==> src/rtl/overcurrent_guard.sv <==
// Multi-channel overcurrent guard: per-channel PWM blanking, debounced trip with timed
// auto-retry and lockout, plus a debounced battery lockout that gates every channel.
module overcurrent_guard #(
    parameter int unsigned NCH          = 2,
    parameter int unsigned DEBOUNCE     = 4,
    parameter int unsigned RETRY_CYCLES = 1000,
    parameter int unsigned MAX_RETRY    = 3
) (
    input  logic             clk,
    input  logic             reset,
    input  logic [NCH-1:0]   pwm,
    input  logic [NCH-1:0]   over_ch,
    input  logic             over_bat,
    input  logic             clear,
    output logic [NCH-1:0]   en,
    output logic [2*NCH-1:0] status,
    output logic             bat_lock
);

    localparam int unsigned DW = $clog2(DEBOUNCE + 1);
    localparam int unsigned TW = $clog2(RETRY_CYCLES + 1);

    localparam logic [DW-1:0] DebMax   = DW'(DEBOUNCE);
    localparam logic [TW-1:0] TimMax   = TW'(RETRY_CYCLES);
    localparam logic [TW-1:0] CoolInit = TW'(RETRY_CYCLES - 1);
    localparam logic [3:0]    RetryMax = 4'(MAX_RETRY);

    // Encodings double as the status code driven on the output.
    typedef enum logic [1:0] {
        StRun  = 2'b00,
        StCool = 2'b01,
        StLock = 2'b10,
        StTrip = 2'b11
    } ch_state_e;

    logic          bat_lock_q, bat_lock_d;
    logic [DW-1:0] bdeb_q, bdeb_d;

    always_comb begin
        bat_lock_d = bat_lock_q;
        bdeb_d     = bdeb_q;
        if (bat_lock_q) begin
            bdeb_d = '0;
            if (clear && !over_bat) bat_lock_d = 1'b0;
        end else if (over_bat) begin
            if (bdeb_q != DebMax) bdeb_d = bdeb_q + DW'(1);
            if (bdeb_d == DebMax) bat_lock_d = 1'b1;
        end else begin
            bdeb_d = '0;
        end
    end

    always_ff @(posedge clk or posedge reset) begin
        if (reset) begin
            bat_lock_q <= 1'b0;
            bdeb_q     <= '0;
        end else begin
            bat_lock_q <= bat_lock_d;
            bdeb_q     <= bdeb_d;
        end
    end

    assign bat_lock = bat_lock_q;

    for (genvar i = 0; i < NCH; i++) begin : g_ch
        ch_state_e     state_q, state_d;
        logic [DW-1:0] deb_q, deb_d;
        logic [TW-1:0] tim_q, tim_d;   // clean-run timer in RUN, cool-down timer in COOL
        logic [3:0]    cnt_q, cnt_d, cnt_inc;

        always_comb begin
            state_d = state_q;
            deb_d   = deb_q;
            tim_d   = tim_q;
            cnt_d   = cnt_q;
            cnt_inc = (cnt_q == 4'hf) ? 4'hf : cnt_q + 4'd1;
            unique case (state_q)
                StRun: begin
                    if (clear) cnt_d = '0;
                    if (over_ch[i]) begin
                        tim_d = '0;
                        if (deb_q != DebMax) deb_d = deb_q + DW'(1);
                        if (deb_d == DebMax) state_d = StTrip;
                    end else begin
                        deb_d = '0;
                        if (tim_q == TimMax) cnt_d = '0;
                        else                 tim_d = tim_q + TW'(1);
                    end
                end
                StTrip: begin
                    cnt_d = cnt_inc;
                    deb_d = '0;
                    tim_d = '0;
                    if (cnt_inc >= RetryMax) begin
                        state_d = StLock;
                    end else begin
                        state_d = StCool;
                        tim_d   = CoolInit;
                    end
                end
                StCool: begin
                    if (clear) cnt_d = '0;
                    if (tim_q == '0) begin
                        state_d = StRun;
                        deb_d   = '0;
                    end else begin
                        tim_d = tim_q - TW'(1);
                    end
                end
                StLock: begin
                    if (clear && !over_ch[i]) begin
                        state_d = StRun;
                        cnt_d   = '0;
                        deb_d   = '0;
                        tim_d   = '0;
                    end
                end
            endcase
        end

        always_ff @(posedge clk or posedge reset) begin
            if (reset) begin
                state_q <= StRun;
                deb_q   <= '0;
                tim_q   <= '0;
                cnt_q   <= '0;
            end else begin
                state_q <= state_d;
                deb_q   <= deb_d;
                tim_q   <= tim_d;
                cnt_q   <= cnt_d;
            end
        end

        assign status[2*i+1:2*i] = state_q;
        assign en[i] = pwm[i] & (state_q == StRun) & ~over_ch[i] & ~bat_lock_q;
    end

endmodule

==> config.mk <==
export PLATFORM = asap7
export DESIGN_NAME = overcurrent_guard
export DESIGN_NICKNAME = d
export VERILOG_FILES = /design/src/rtl/overcurrent_guard.sv
export SDC_FILE = /design/constraint.sdc
export NUM_CORES = 1
export LEC_CHECK = 0
export BUFFER_PORTS_ARGS = -buffer_cell BUFx3_ASAP7_75t_R
export CAP_MARGIN = 10
export CORE_ASPECT_RATIO = 0.5
export CORE_MARGIN = 2
export CORE_UTILIZATION = 55
export CORNER = BC
export DETAILED_ROUTE_END_ITERATION = 8
export GPL_TIMING_DRIVEN = 0
export PLACE_DENSITY = 0.74
export SETUP_SLACK_MARGIN = 2.0
export SLEW_MARGIN = 20
export SYNTH_ARGS = -nofsm -noshare
export SYNTH_HDL_FRONTEND = slang
export SYNTH_SLANG_ARGS = --single-unit
==> constraint.sdc <==
# times in ps, capacitances in fF
create_clock -name clk -period 240 [get_ports clk]
set_clock_uncertainty 5 [all_clocks]
set_input_delay 36 -clock clk [delete_from_list [all_inputs] [get_ports clk]]
set_output_delay 36 -clock clk [all_outputs]
set_load 0.5 [all_outputs]
# Yosys cells after proc, flatten, opt, wreduce, memory -nomap -nowiden
# Index checks and enable logic that the tools add are counted.
[op_classes] add_sub_neg=9 n_eq_ne=28 bitwise=9 magnitude_cmp=2 n_shift=0 mul=0 mux=59 n_reduce_logical=16 n_div=0
[ops] op="10-bit 2-to-1 mux" n=10
[ops] op="10-bit one-hot mux with 4 select lines" n=2
[ops] op="3-bit 2-to-1 mux" n=17
[ops] op="4-bit 2-to-1 mux" n=10
[ops] op="4-bit one-hot mux with 4 select lines" n=2
[ops] op="3-bit one-hot mux with 4 select lines" n=2
[ops] op="10-bit by 1-bit adder with 10-bit output, second input constant" n=2
[ops] op="10-bit equality test, second input constant" n=2
[ops] op="10-bit zero test" n=2
[ops] op="2-bit 2-to-1 mux" n=10
[ops] op="2-bit inequality test, second input constant" n=10
[ops] op="10-bit by 1-bit subtractor with 10-bit output, second input constant" n=2
[ops] op="2-bit one-hot mux with 4 select lines" n=2
[ops] op="3-bit inequality test, second input constant" n=5
[ops] op="3-bit by 1-bit adder with 3-bit output, second input constant" n=3
[ops] op="3-bit equality test, second input constant" n=3
[ops] op="4-bit by 1-bit adder with 4-bit output, second input constant" n=2
[ops] op="2-bit equality test, second input constant" n=4
[ops] op="4-bit equality test, second input constant" n=2
[ops] op="4-bit by 2-bit greater-or-equal comparator with 1-bit output, second input constant" n=2
[ops] op="4-bit AND reduction" n=2
[ops] op="1-bit bitwise AND" n=6
[ops] op="3-bit AND reduction" n=2
[ops] op="2-bit by 1-bit equality test with 1-bit output, second input constant" n=2
[ops] op="other kinds (6)" n=17
[totals] output_inout_bits=7 memories=0 latchBits=0 word_cells=133 input_bits=8 reg_bits=42 mem_bits_rw=0 rom_bits=0

# Longest topological paths before layout
# Gate-level depths: netlist of run 1.
[logic_depth] ltp_word=8 ltp_mapped=9 ltp_nobuf=5

# Worst setup path before layout of run 1
# OpenSTA, ideal clock, no wires.
[synth_path] kind="register to register" from="register g_ch[1].tim_q[3]" to="register g_ch[1].tim_q[7]" period_less_slack_ps=213.1 setup_time_ps=15.4 path_slack_ps=26.9 arrival_time_ps=192.7 path_buffers=1 stages_incl_launch_ff=7 required_ps=219.6 path_cell_list="DFFASRHQNx1 > AND5x2 > AND4x2 > NAND2x2 > BUFx3 > OA211x2 > AOI22x1"
[synth_between] elab_chain_cells=4 word_cells_on_any_way=11 cone_classes="add/sub: 2; eq/ne: 3; mux: 4; reduce/logical: 2"
[synth_lines] element="start, declared" line_no="68" source="logic [TW-1:0] tim_q, tim_d;"
[synth_lines] element="start signal, assigned" line_no="130" source="tim_q <= tim_d;"
[synth_lines] element="10-bit by 1-bit adder with 10-bit output" line_no="87" source="else tim_d = tim_q + TW'(1);"
[synth_lines] element="10-bit 2-to-1 mux" line_no="86" source="if (tim_q == TimMax) cnt_d = '0;"
[synth_lines] element="10-bit 2-to-1 mux" line_no="80" source="if (over_ch[i]) begin"
[synth_lines] element="10-bit one-hot mux with 4 select lines" line_no="77" source="unique case (state_q)"
# Parallel ways exist; a longest one is shown, timed or not. The select of a mux whose other input is x is not followed.
# A chain may end at the register's enable or synchronous reset.

# Worst setup path after layout of run 1
[layout_path] from="register g_ch[1].tim_q[3]" to="register g_ch[1].tim_q[8]"
# Same word-level chain as after synthesis.

==> results of run 1 <==
==> worst max-delay path by stage <==
| stage | depth (start not counted) | to |
|---|---|---|
| 2_1_floorplan | 6 | g_ch[1].tim_q[7]$_DFFE_PP0P_ |
| 3_3_place_gp | 6 | g_ch[1].tim_q[8]$_DFFE_PP0P_ |
| 3_5_place_dp | 6 | g_ch[1].tim_q[8]$_DFFE_PP0P_ |
| 4_1_cts | 6 | en[0] |
| 5_1_grt | 6 | en[0] |
| 6_report | 6 | g_ch[1].tim_q[8]$_DFFE_PP0P_ |
==> cell type report <==
cell class / instances / area [um2]
clock buffers: 7 / 0.656
inverters: 36 / 1.60
repair buffers: 16 / 1.63
tie cells: 42 / 1.84
well taps: 48 / 1.40
multi-input cells: 273 / 29.1
fillers: 481 / 31.4
flip-flops and latches: 42 / 15.9
plain buffers: 29 / 2.86
==> power breakdown <==
part	switching, W	leakage, nW	internal, W
clock	0.0000843	0.468	0.0000609
sequential	0.0000771	4.43	0.000321
combinational	0.000529	27.9	0.000534
total	0.000690	32.8	0.000915
==> state kept, by name (all words and copies together) (netlist names) <==
register and cells:
g_ch.deb_q 6, bat_lock 1, bdeb_q 3, g_ch.tim_q 20, g_ch.state_q 4, g_ch.cnt_q 8
==> synthesized netlist by cell type, drive strengths merged <==
library cell,instances
OR2,11
XOR2,5
OAI22,1
AOI211,1
NOR2,19
OA21,24
AO32,1
XNOR2,7
AO21,32
NAND3,2
AND2,18
AO211,1
NOR3,2
AND4,11
OR3,13
AOI22,8
AOI221,1
OAI21,9
INV,36
OR5,3
DFFASRHQN,42
OA22,3
TIEHI,1
BUF,29
OA211,7
OR4,14
AOI21,11
AO221,11
AND5,5
AND3,27
AO22,1
NAND2,25
==> per-stage QoR <==
step | hold WS, ps | setup slack (ps) | area [um2] | util, %
floorplan | 30.3 | 26.9 | 51.3 | -
global placement | 35.3 | 12.9 | 53.8 | 62.2
detailed placement | 35.6 | 13.1 | 54.2 | 62.7
CTS | 9.91 | 5.01 | 55.0 | 63.7
global route | 10.8 | 3.18 | 55.0 | 63.7
finish | 11.6 | 6.55 | 55.0 | 63.7
==> logic make-up (layout without fill, tap and decap cells) <==
family | count (synthesis) | after routing
AOI/OAI and AO/OA | 111 | 111
xor gates and xnor gates | 12 | 12
buffers and inverters | 65 | 88
DFF | 42 | 42
other | 1 | 42
and+or+nand+nor | 150 | 150
==> layout by cell type, fill, tap and decap left out, types with 7 or more instances in the layout <==
cell	n
BUFx3	18
AO221x1	10
AOI22x1	8
OAI21x1	9
INVx1	35
AOI21x1	11
BUFx2	18
AND4x1	8
XNOR2x2	7
DFFASRHQNx1	42
TIEHIx1	42
OR2x2	10
AO21x1	32
OR4x1	12
OA211x2	7
AND2x2	17
OR3x1	11
OA21x2	24
NOR2x1	19
NAND2x1	23
AND3x1	27
==> per-layer routing <==
metal	track usage [%]	up-vias	wire length [um]	share of wire, %
M1	-	1438	-	-
M2	14.0	2118	347	36
M3	13.6	236	495	52
M4	1.62	25	92	9.6
M5	1.40	0	25	2.6
M6	0	0	0	0
M7	0	-	0	0
==> repair_timing <==
item,CTS,global route
hold buffers,2,0
resized for setup,0,1
setup endpoints to repair,0,1
hold endpoints to repair,10,0
==> critical path, stage by stage (launching register included) <==
cell	delay, ps
DFFASRHQNx1	63
AND5x2	41
AND4x2	36
NAND2x2	11
BUFx3	21
OA211x2	30
AOI22x1	10
==> impl_metrics.ini, run 1 <==
[logic_synthesis]
ys_warn_count = 1
post_synth_and_or_nand_nor_area_fraction_pct = 29.4
postSynthAreaPerCell_um2 = 0.130
synth_adder_area_share_pct = 0
synth_top_cells_by_area = DFFASRHQNx1 (32%), AO21x1 (5.7%), OA21x2 (4.9%)
synth_seq_area_share_pct = 32.1
yosysTopAreaCell = DFFASRHQNx1
ys_seq_elements = 42
synth_xor_area_share_pct = 3.88
ys_types = 45
synth_comb_area_leader = simple AND/OR/NAND/NOR gates
netlist_area_um2 = 49.5
synth_compound_area_share_pct = 25.5
postSynthCellCount = 381
yosysTopAreaCellShare_pct = 32.1

[sta]
finalCritPeriodShare_pct = 97.3
final_max_slew_viol_count = 0
period_minus_slack_ps = 233
worst_pin_slew_ps = 69.6
setup_viol = 0
max-slew-margin-rel_pct = 78.3
finalHoldViolCount = 0
rsz0062_at_grt = false
max_freq_mhz = 4280
tns_ps = 0

[drt]
totalWireLength_um = 960
detail_route.iter0.violations = 83
wl_per_cell_um = 1.95
drc = 0
dr.pass1.iters = 4
ant_nets = 0
vias = 3817
via_per_inst = 7.74

[run_status]
status = finished, final reports clean

[finish]
drive_above_1_share_pct = 31.5
antenna_cells = 0
syn_to_final_growth_pct = 11.1
fin_cells = 493
fin_nets = 453

[pwr]
powerDensity_nw_per_um2 = 29200
leakage_nw = 32.8
irDropWorstVdd_v = 0.00548
finalPower_w = 0.00161

[floorplanning]
die_w_um = 17.4
die_area_um2 = 187
die_height_um = 10.7
core_region_area_um2 = 86.4
rows = 24
io-pin-count = 15
start_util_pct = 57.3

[global_route]
grt_pass1_vias = 3462
grt_max_degree = 19
overflow = 0
track_usage_pct = 6.38
grt_pass1_wl_mm = 1.60

[placement]
gp_congestion = 0.555
dpl.hpwl_um = 716
post-place-cells = 484
numPortBuffers = 12

[worst_setup_path]
rr_worst_depth = 6
cp.required_ps = 265
cp-startpoint = g_ch[1].tim_q[3]$_DFFE_PP0P_
cp-end-kind = flip-flop
reg2reg_to = g_ch[1].tim_q[8]$_DFFE_PP0P_
rr_startpoint = g_ch[1].tim_q[3]$_DFFE_PP0P_
critical_path_class = flip-flop to flip-flop
crit_fanout = 10
start_kind = flip-flop
cp_data_arrival_time_ps = 258
reg2reg_slack_ps = 7

[clock_tree]
clock_latency_ps = 43
cts_buffers = 5
clkTransAtPathRegs_ps = 18
cts_setup_buffers = 0
cts-root-buf = BUFx4
cts_tree = built
cts.sinks = 42
h-tree-depth = 2
cts_buffer_depth = 2

[min_path]
whs_path_depth = 3
hold_path.class = input pin to flip-flop
min_to = bdeb_q[1]$_DFF_PP0_
holdCritStartpoint = over_bat

[run]
max_cap_viol_count = 0
Note: power is estimated with default switching activity, not from simulation.
==> inputs of run 2 (changes only) <==
- CORE_UTILIZATION: 55 -> 62
- PLACE_DENSITY: 0.74 -> 0.82
==> run 2 against run 1 <==
Register-to-register slack gained 3 ps. Routed wire length decreased by 2.6%. Final cell count down 0.41%. Via count up 0.29%. Sequential power is essentially flat. Die area shrank 8.0%. Clock power up 30%. Utilization increased by 10 points. Critical path depth unchanged. Flip-flop and latch count unchanged. Largest cell class unchanged. Combinational power about the same.
==> impl_metrics.ini, run 2 (synthesized netlist as in run 1, its figures left out) <==
[finish]
top_register = g_ch.tim_q
antenna_cells = 0
drive_above_1_share_pct = 31.8
final_cell_mix = DFFASRHQNx1 (42), TIEHIx1 (42), INVx1 (35)
syn_to_final_growth_pct = 11.7
fin_cells = 491
fin_nets = 454
top_regs = g_ch.tim_q x20, g_ch.cnt_q x8, g_ch.deb_q x6
final_cell_area_um2 = 55.3
largest_reg_flops = 20

[sta]
worst_pin_slew_ps = 78.4
max_freq_mhz = 4340
fin_ws_ps = 9.42
rsz0062_at_grt = false
final_max_slew_viol_count = 0
hold_ws_ps = 10.1
finalHoldViolCount = 0
tns_ps = 0
setup_viol = 0
finalCritPeriodShare_pct = 96.1
max-slew-margin-rel_pct = 75.5
period_minus_slack_ps = 231

[drt]
totalWireLength_um = 935
wl_per_cell_um = 1.90
vias = 3828
detail_route.iter0.violations = 118
ant_nets = 0
drc = 0
via_per_inst = 7.80
dr.pass1.iters = 6

[floorplanning]
start_util_pct = 66.3
die_area_um2 = 172
die_height_um = 10.3
rows = 22
die_w_um = 16.6
core_region_area_um2 = 74.7
io-pin-count = 15

[clock_tree]
cts_buffer_depth = 2
cts_buffers = 5
cts.sinks = 42
cts_tree = built
h-tree-depth = 2
cts-root-buf = BUFx4
clkTransAtPathRegs_ps = 19
cts_setup_buffers = 0
clock_latency_ps = 43

[worst_setup_path]
cpMaxStageDelayCell = DFFASRHQNx1
path_buf_inv = 1
critical_path_class = flip-flop to flip-flop
reg2reg_slack_ps = 9
rr_worst_depth = 6
cp-end-kind = flip-flop
critical_path.cell_chain = AND5x2, AND4x2, NAND2x2, BUFx3, OA211x2, AOI22x1
cp.required_ps = 265
cp_data_arrival_time_ps = 255
cp_num_cells = 6
rr_startpoint = g_ch[1].tim_q[3]$_DFFE_PP0P_
crit_fanout = 10
path_delay_family = simple AND/OR/NAND/NOR gates
reg2reg_to = g_ch[1].tim_q[8]$_DFFE_PP0P_
slowest_delay_ps = 61
cp-startpoint = g_ch[1].tim_q[3]$_DFFE_PP0P_
start_kind = flip-flop

[placement]
gp_congestion = 0.543
numPortBuffers = 12
dp_slack_ps = 15.1
dpl.hpwl_um = 698
post-place-cells = 481
placed_area_um2 = 54.1

[global_route]
grt_pass1_wl_mm = 1.58
overflow = 0
grt_max_degree = 13
grt_pass1_vias = 3485
track_usage_pct = 6.68

[pwr]
powerDensity_nw_per_um2 = 29800
irDropWorstVdd_v = 0.00888
leakage_nw = 33.1

[run]
max_cap_viol_count = 0

[run_status]
status = finished, final reports clean

[min_path]
whs_path_depth = 3
min_to = bdeb_q[2]$_DFF_PP0_
holdCritStartpoint = over_bat
hold_path.class = input pin to flip-flop
run 2: cell types whose count changed in the layout (fill, tap and decap cells not counted), sizes merged:
cell  delta
BUF      +2
run 2: how the worst max path moves through the flow:
stage	to	slack, ps
2_1_floorplan	g_ch[1].tim_q[7]$_DFFE_PP0P_	27
3_3_place_gp	g_ch[1].tim_q[8]$_DFFE_PP0P_	17
3_5_place_dp	g_ch[1].tim_q[8]$_DFFE_PP0P_	15
4_1_cts	en[0]	4
5_1_grt	en[0]	4
6_report	g_ch[1].tim_q[8]$_DFFE_PP0P_	9
run 2: what timing repair did:
action                     CTS  global route
hold buffers                 1             1
hold endpoints to repair     3             1
setup endpoints to repair    0             1
resized for setup            0             2
run 2: layout make-up:
cell class / instances / area (um2)
Tap cell: 44 / 1.28
Inverter: 36 / 1.60
Multi-Input combinational cell: 273 / 29.1
Timing Repair Buffer: 17 / 1.63
Clock buffer: 8 / 0.991
Buffer: 29 / 2.92
Sequential cell: 42 / 15.9
Fill cell: 378 / 19.4
Tie cell: 42 / 1.84
run 2: stage by stage:
stage	utilization (%)	power [W]
3_5_place_dp	72.4	0.00145
6_report	74.0	0.00165
4_1_cts	73.8	0.00164
3_3_place_gp	71.8	0.00143
5_1_grt	74.0	0.00171
2_1_floorplan	-	0.00134
run 2: where the power goes:
group	switching, W	internal, W	leakage (nW)
logic	0.000527	0.000535	27.9
registers	0.0000764	0.000320	4.43
clock network	0.0000874	0.000102	0.805
total	0.000691	0.000958	33.1
run 2: routing by layer:
| layer | routed length (um) | global-route usage [%] | vias up |
|---|---|---|---|
| M5 | 20 | 1.30 | 0 |
| M1 | - | - | 1441 |
| M2 | 315 | 14.4 | 2098 |
| M4 | 100 | 1.81 | 27 |
| M7 | 0 | 0 | - |
| M6 | 0 | 0 | 0 |
| M3 | 500 | 14.6 | 262 |
run 2: tightest hold or removal path, stage by stage:
cell    delay, ps
BUFx2          11
BUFx3          14
AND3x1         12
==> inputs of run 3 (changes only) <==
- PLACE_DENSITY: 0.82 -> 0.93
==> run 3 against run 2 <==
Sequential power about the same. Combinational power about the same. Cell area shrank 0.13%. Count of clock-buffer cells in the layout is 1 lower. Sequential share of layout area barely moved. Power up 0.25%. Worst hold slack worse by 0.31 ps. Final cell count down 0.20%. Register-to-register slack worse by 2 ps. First-iteration DRC count decreased by 14%. Largest cell class unchanged. Highest routed layer unchanged.
==> impl_metrics.ini, run 3 (synthesized netlist as in run 1, its figures left out) <==
[run_status]
status = finished, final reports clean

[clock_tree]
clkTransAtPathRegs_ps = 20
cts_buffer_depth = 2
h-tree-depth = 2
clock_latency_ps = 44
cts_setup_buffers = 0
cts.sinks = 42
cts-root-buf = BUFx4
cts_buffers = 5
cts_tree = built

[drt]
ant_nets = 0
detail_route.iter0.violations = 102
dr.pass1.iters = 4
drc = 0
wl_per_cell_um = 1.89
totalWireLength_um = 926
vias = 3805
via_per_inst = 7.77

[pwr]
pwr-share-seq_pct = 24.0
internal_power_w = 0.000953
irDropWorstVdd_v = 0.0106
leakage_nw = 33.1
p_switching_w = 0.000699
swShare_pct = 42.3
pwr-share-clk_pct = 11.7
p_comb_share_pct = 64.3
powerDensity_nw_per_um2 = 29900

[placement]
gp_congestion = 0.529
dpl.hpwl_um = 688
numPortBuffers = 12
dp_slack_ps = 15.1

[sta]
period_minus_slack_ps = 233
hold_ws_ps = 9.79
max_freq_mhz = 4300
setup_viol = 0
rsz0062_at_grt = false
max-slew-margin-rel_pct = 77.0
final_max_slew_viol_count = 0
finalCritPeriodShare_pct = 96.9
finalHoldViolCount = 0
tns_ps = 0
worst_pin_slew_ps = 73.5
fin_ws_ps = 7.41

[global_route]
grt_pass1_wl_mm = 1.54
grt_use_m3_pct = 14.1
track_usage_pct = 6.56
grt_max_degree = 18
grt_pass1_vias = 3383
use_m4_pct = 1.60
use_m2_pct = 14.5
overflow = 0
grt_busiest_layer = M2

[worst_setup_path]
cp.required_ps = 265
rr_worst_depth = 7
crit_fanout = 10
cp-end-kind = flip-flop
cp_data_arrival_time_ps = 258
start_kind = flip-flop
critical_path_class = flip-flop to flip-flop

[finish]
syn_to_final_growth_pct = 11.5
largest_reg_flops = 20
fill_cells = 374
antenna_cells = 0
final_cell_mix = DFFASRHQNx1 (42), TIEHIx1 (42), INVx1 (35)
top_register = g_ch.tim_q
fin_nets = 453
drive_above_1_share_pct = 31.6
top_regs = g_ch.tim_q x20, g_ch.cnt_q x8, g_ch.deb_q x6

[min_path]
whs_path_depth = 3
hold_path.class = input pin to flip-flop

[floorplanning]
die_w_um = 16.6
io-pin-count = 15
start_util_pct = 66.3
rows = 22
die_height_um = 10.3
die_area_um2 = 172
core_region_area_um2 = 74.7

[run]
max_cap_viol_count = 0
-- run 3: power by group through the flow --
stage | Clock [W] | Combinational, W | Sequential, W
6_report | 0.000193 | 0.00106 | 0.000397
5_1_grt | 0.000203 | 0.00110 | 0.000402
4_1_cts | 0.000195 | 0.00105 | 0.000397
3_5_place_dp | 0 | 0.00105 | 0.000403
3_3_place_gp | 0 | 0.00103 | 0.000401
2_1_floorplan | 0 | 0.000948 | 0.000393
-- run 3: layer usage --
metal / wire (um) / share of wire, % / vias to the layer above
M1: - / - / 1439
M2: 314 / 34 / 2075
M3: 490 / 53 / 270
M4: 103 / 11 / 21
M5: 18 / 1.9 / 0
M6: 0 / 0 / 0
M7: 0 / 0 / -
-- run 3: final cells by class --
type,instances,area (um2),area share (%)
clock buffer,7,0.919,1.66
tie,42,1.84,3.33
tap,44,1.28,2.32
inverter,36,1.60,2.90
multi-input combinational,273,29.1,52.7
timing repair buffer,16,1.60,2.90
sequential,42,15.9,28.8
buffer,29,2.86,5.17
clock inverter,1,0.0875,0.158
-- run 3: stage by stage --
stage	total power, W	cells	utilization (%)	area, um2
final	0.00165	490	73.9	55.2
after global routing	0.00170	490	73.9	55.2
after CTS	0.00165	490	73.9	55.2
after detailed placement	0.00145	480	72.4	54.1
after global placement	0.00143	478	71.8	53.7
after floorplan	0.00134	422	-	51.3
-- run 3: path summary, 6_finish.rpt --
kind | from | endpoint | slack, ps
min in group asynchronous | reset | g_ch[0].cnt_q[1]$_DFFE_PP0P_ | 12
max | g_ch[0].tim_q[4]$_DFFE_PP0P_ | g_ch[0].tim_q[5]$_DFFE_PP0P_ | 7
max reg2reg | g_ch[0].tim_q[4]$_DFFE_PP0P_ | g_ch[0].tim_q[5]$_DFFE_PP0P_ | 7
min reg2reg | g_ch[0].deb_q[2]$_DFFE_PP0P_ | g_ch[0].deb_q[2]$_DFFE_PP0P_ | 35
max in group asynchronous | reset | g_ch[1].tim_q[1]$_DFFE_PP0P_ | 144
min | over_bat | bdeb_q[2]$_DFF_PP0_ | 10
-- run 3: repair_timing --
action / in CTS / in global routing
resized for setup: 0 / 1
hold buffers: 2 / 0
setup endpoints to repair: 0 / 1
endpoints found under the hold margin: 7 / 0
-- run 3: critical path: stages (launching register included) --
cell,delay (ps)
DFFASRHQNx1,60
AND4x1,28
BUFx3,20
AND5x1,33
OR3x1,16
BUFx6f,17
BUFx6f,18
OA21x2,18
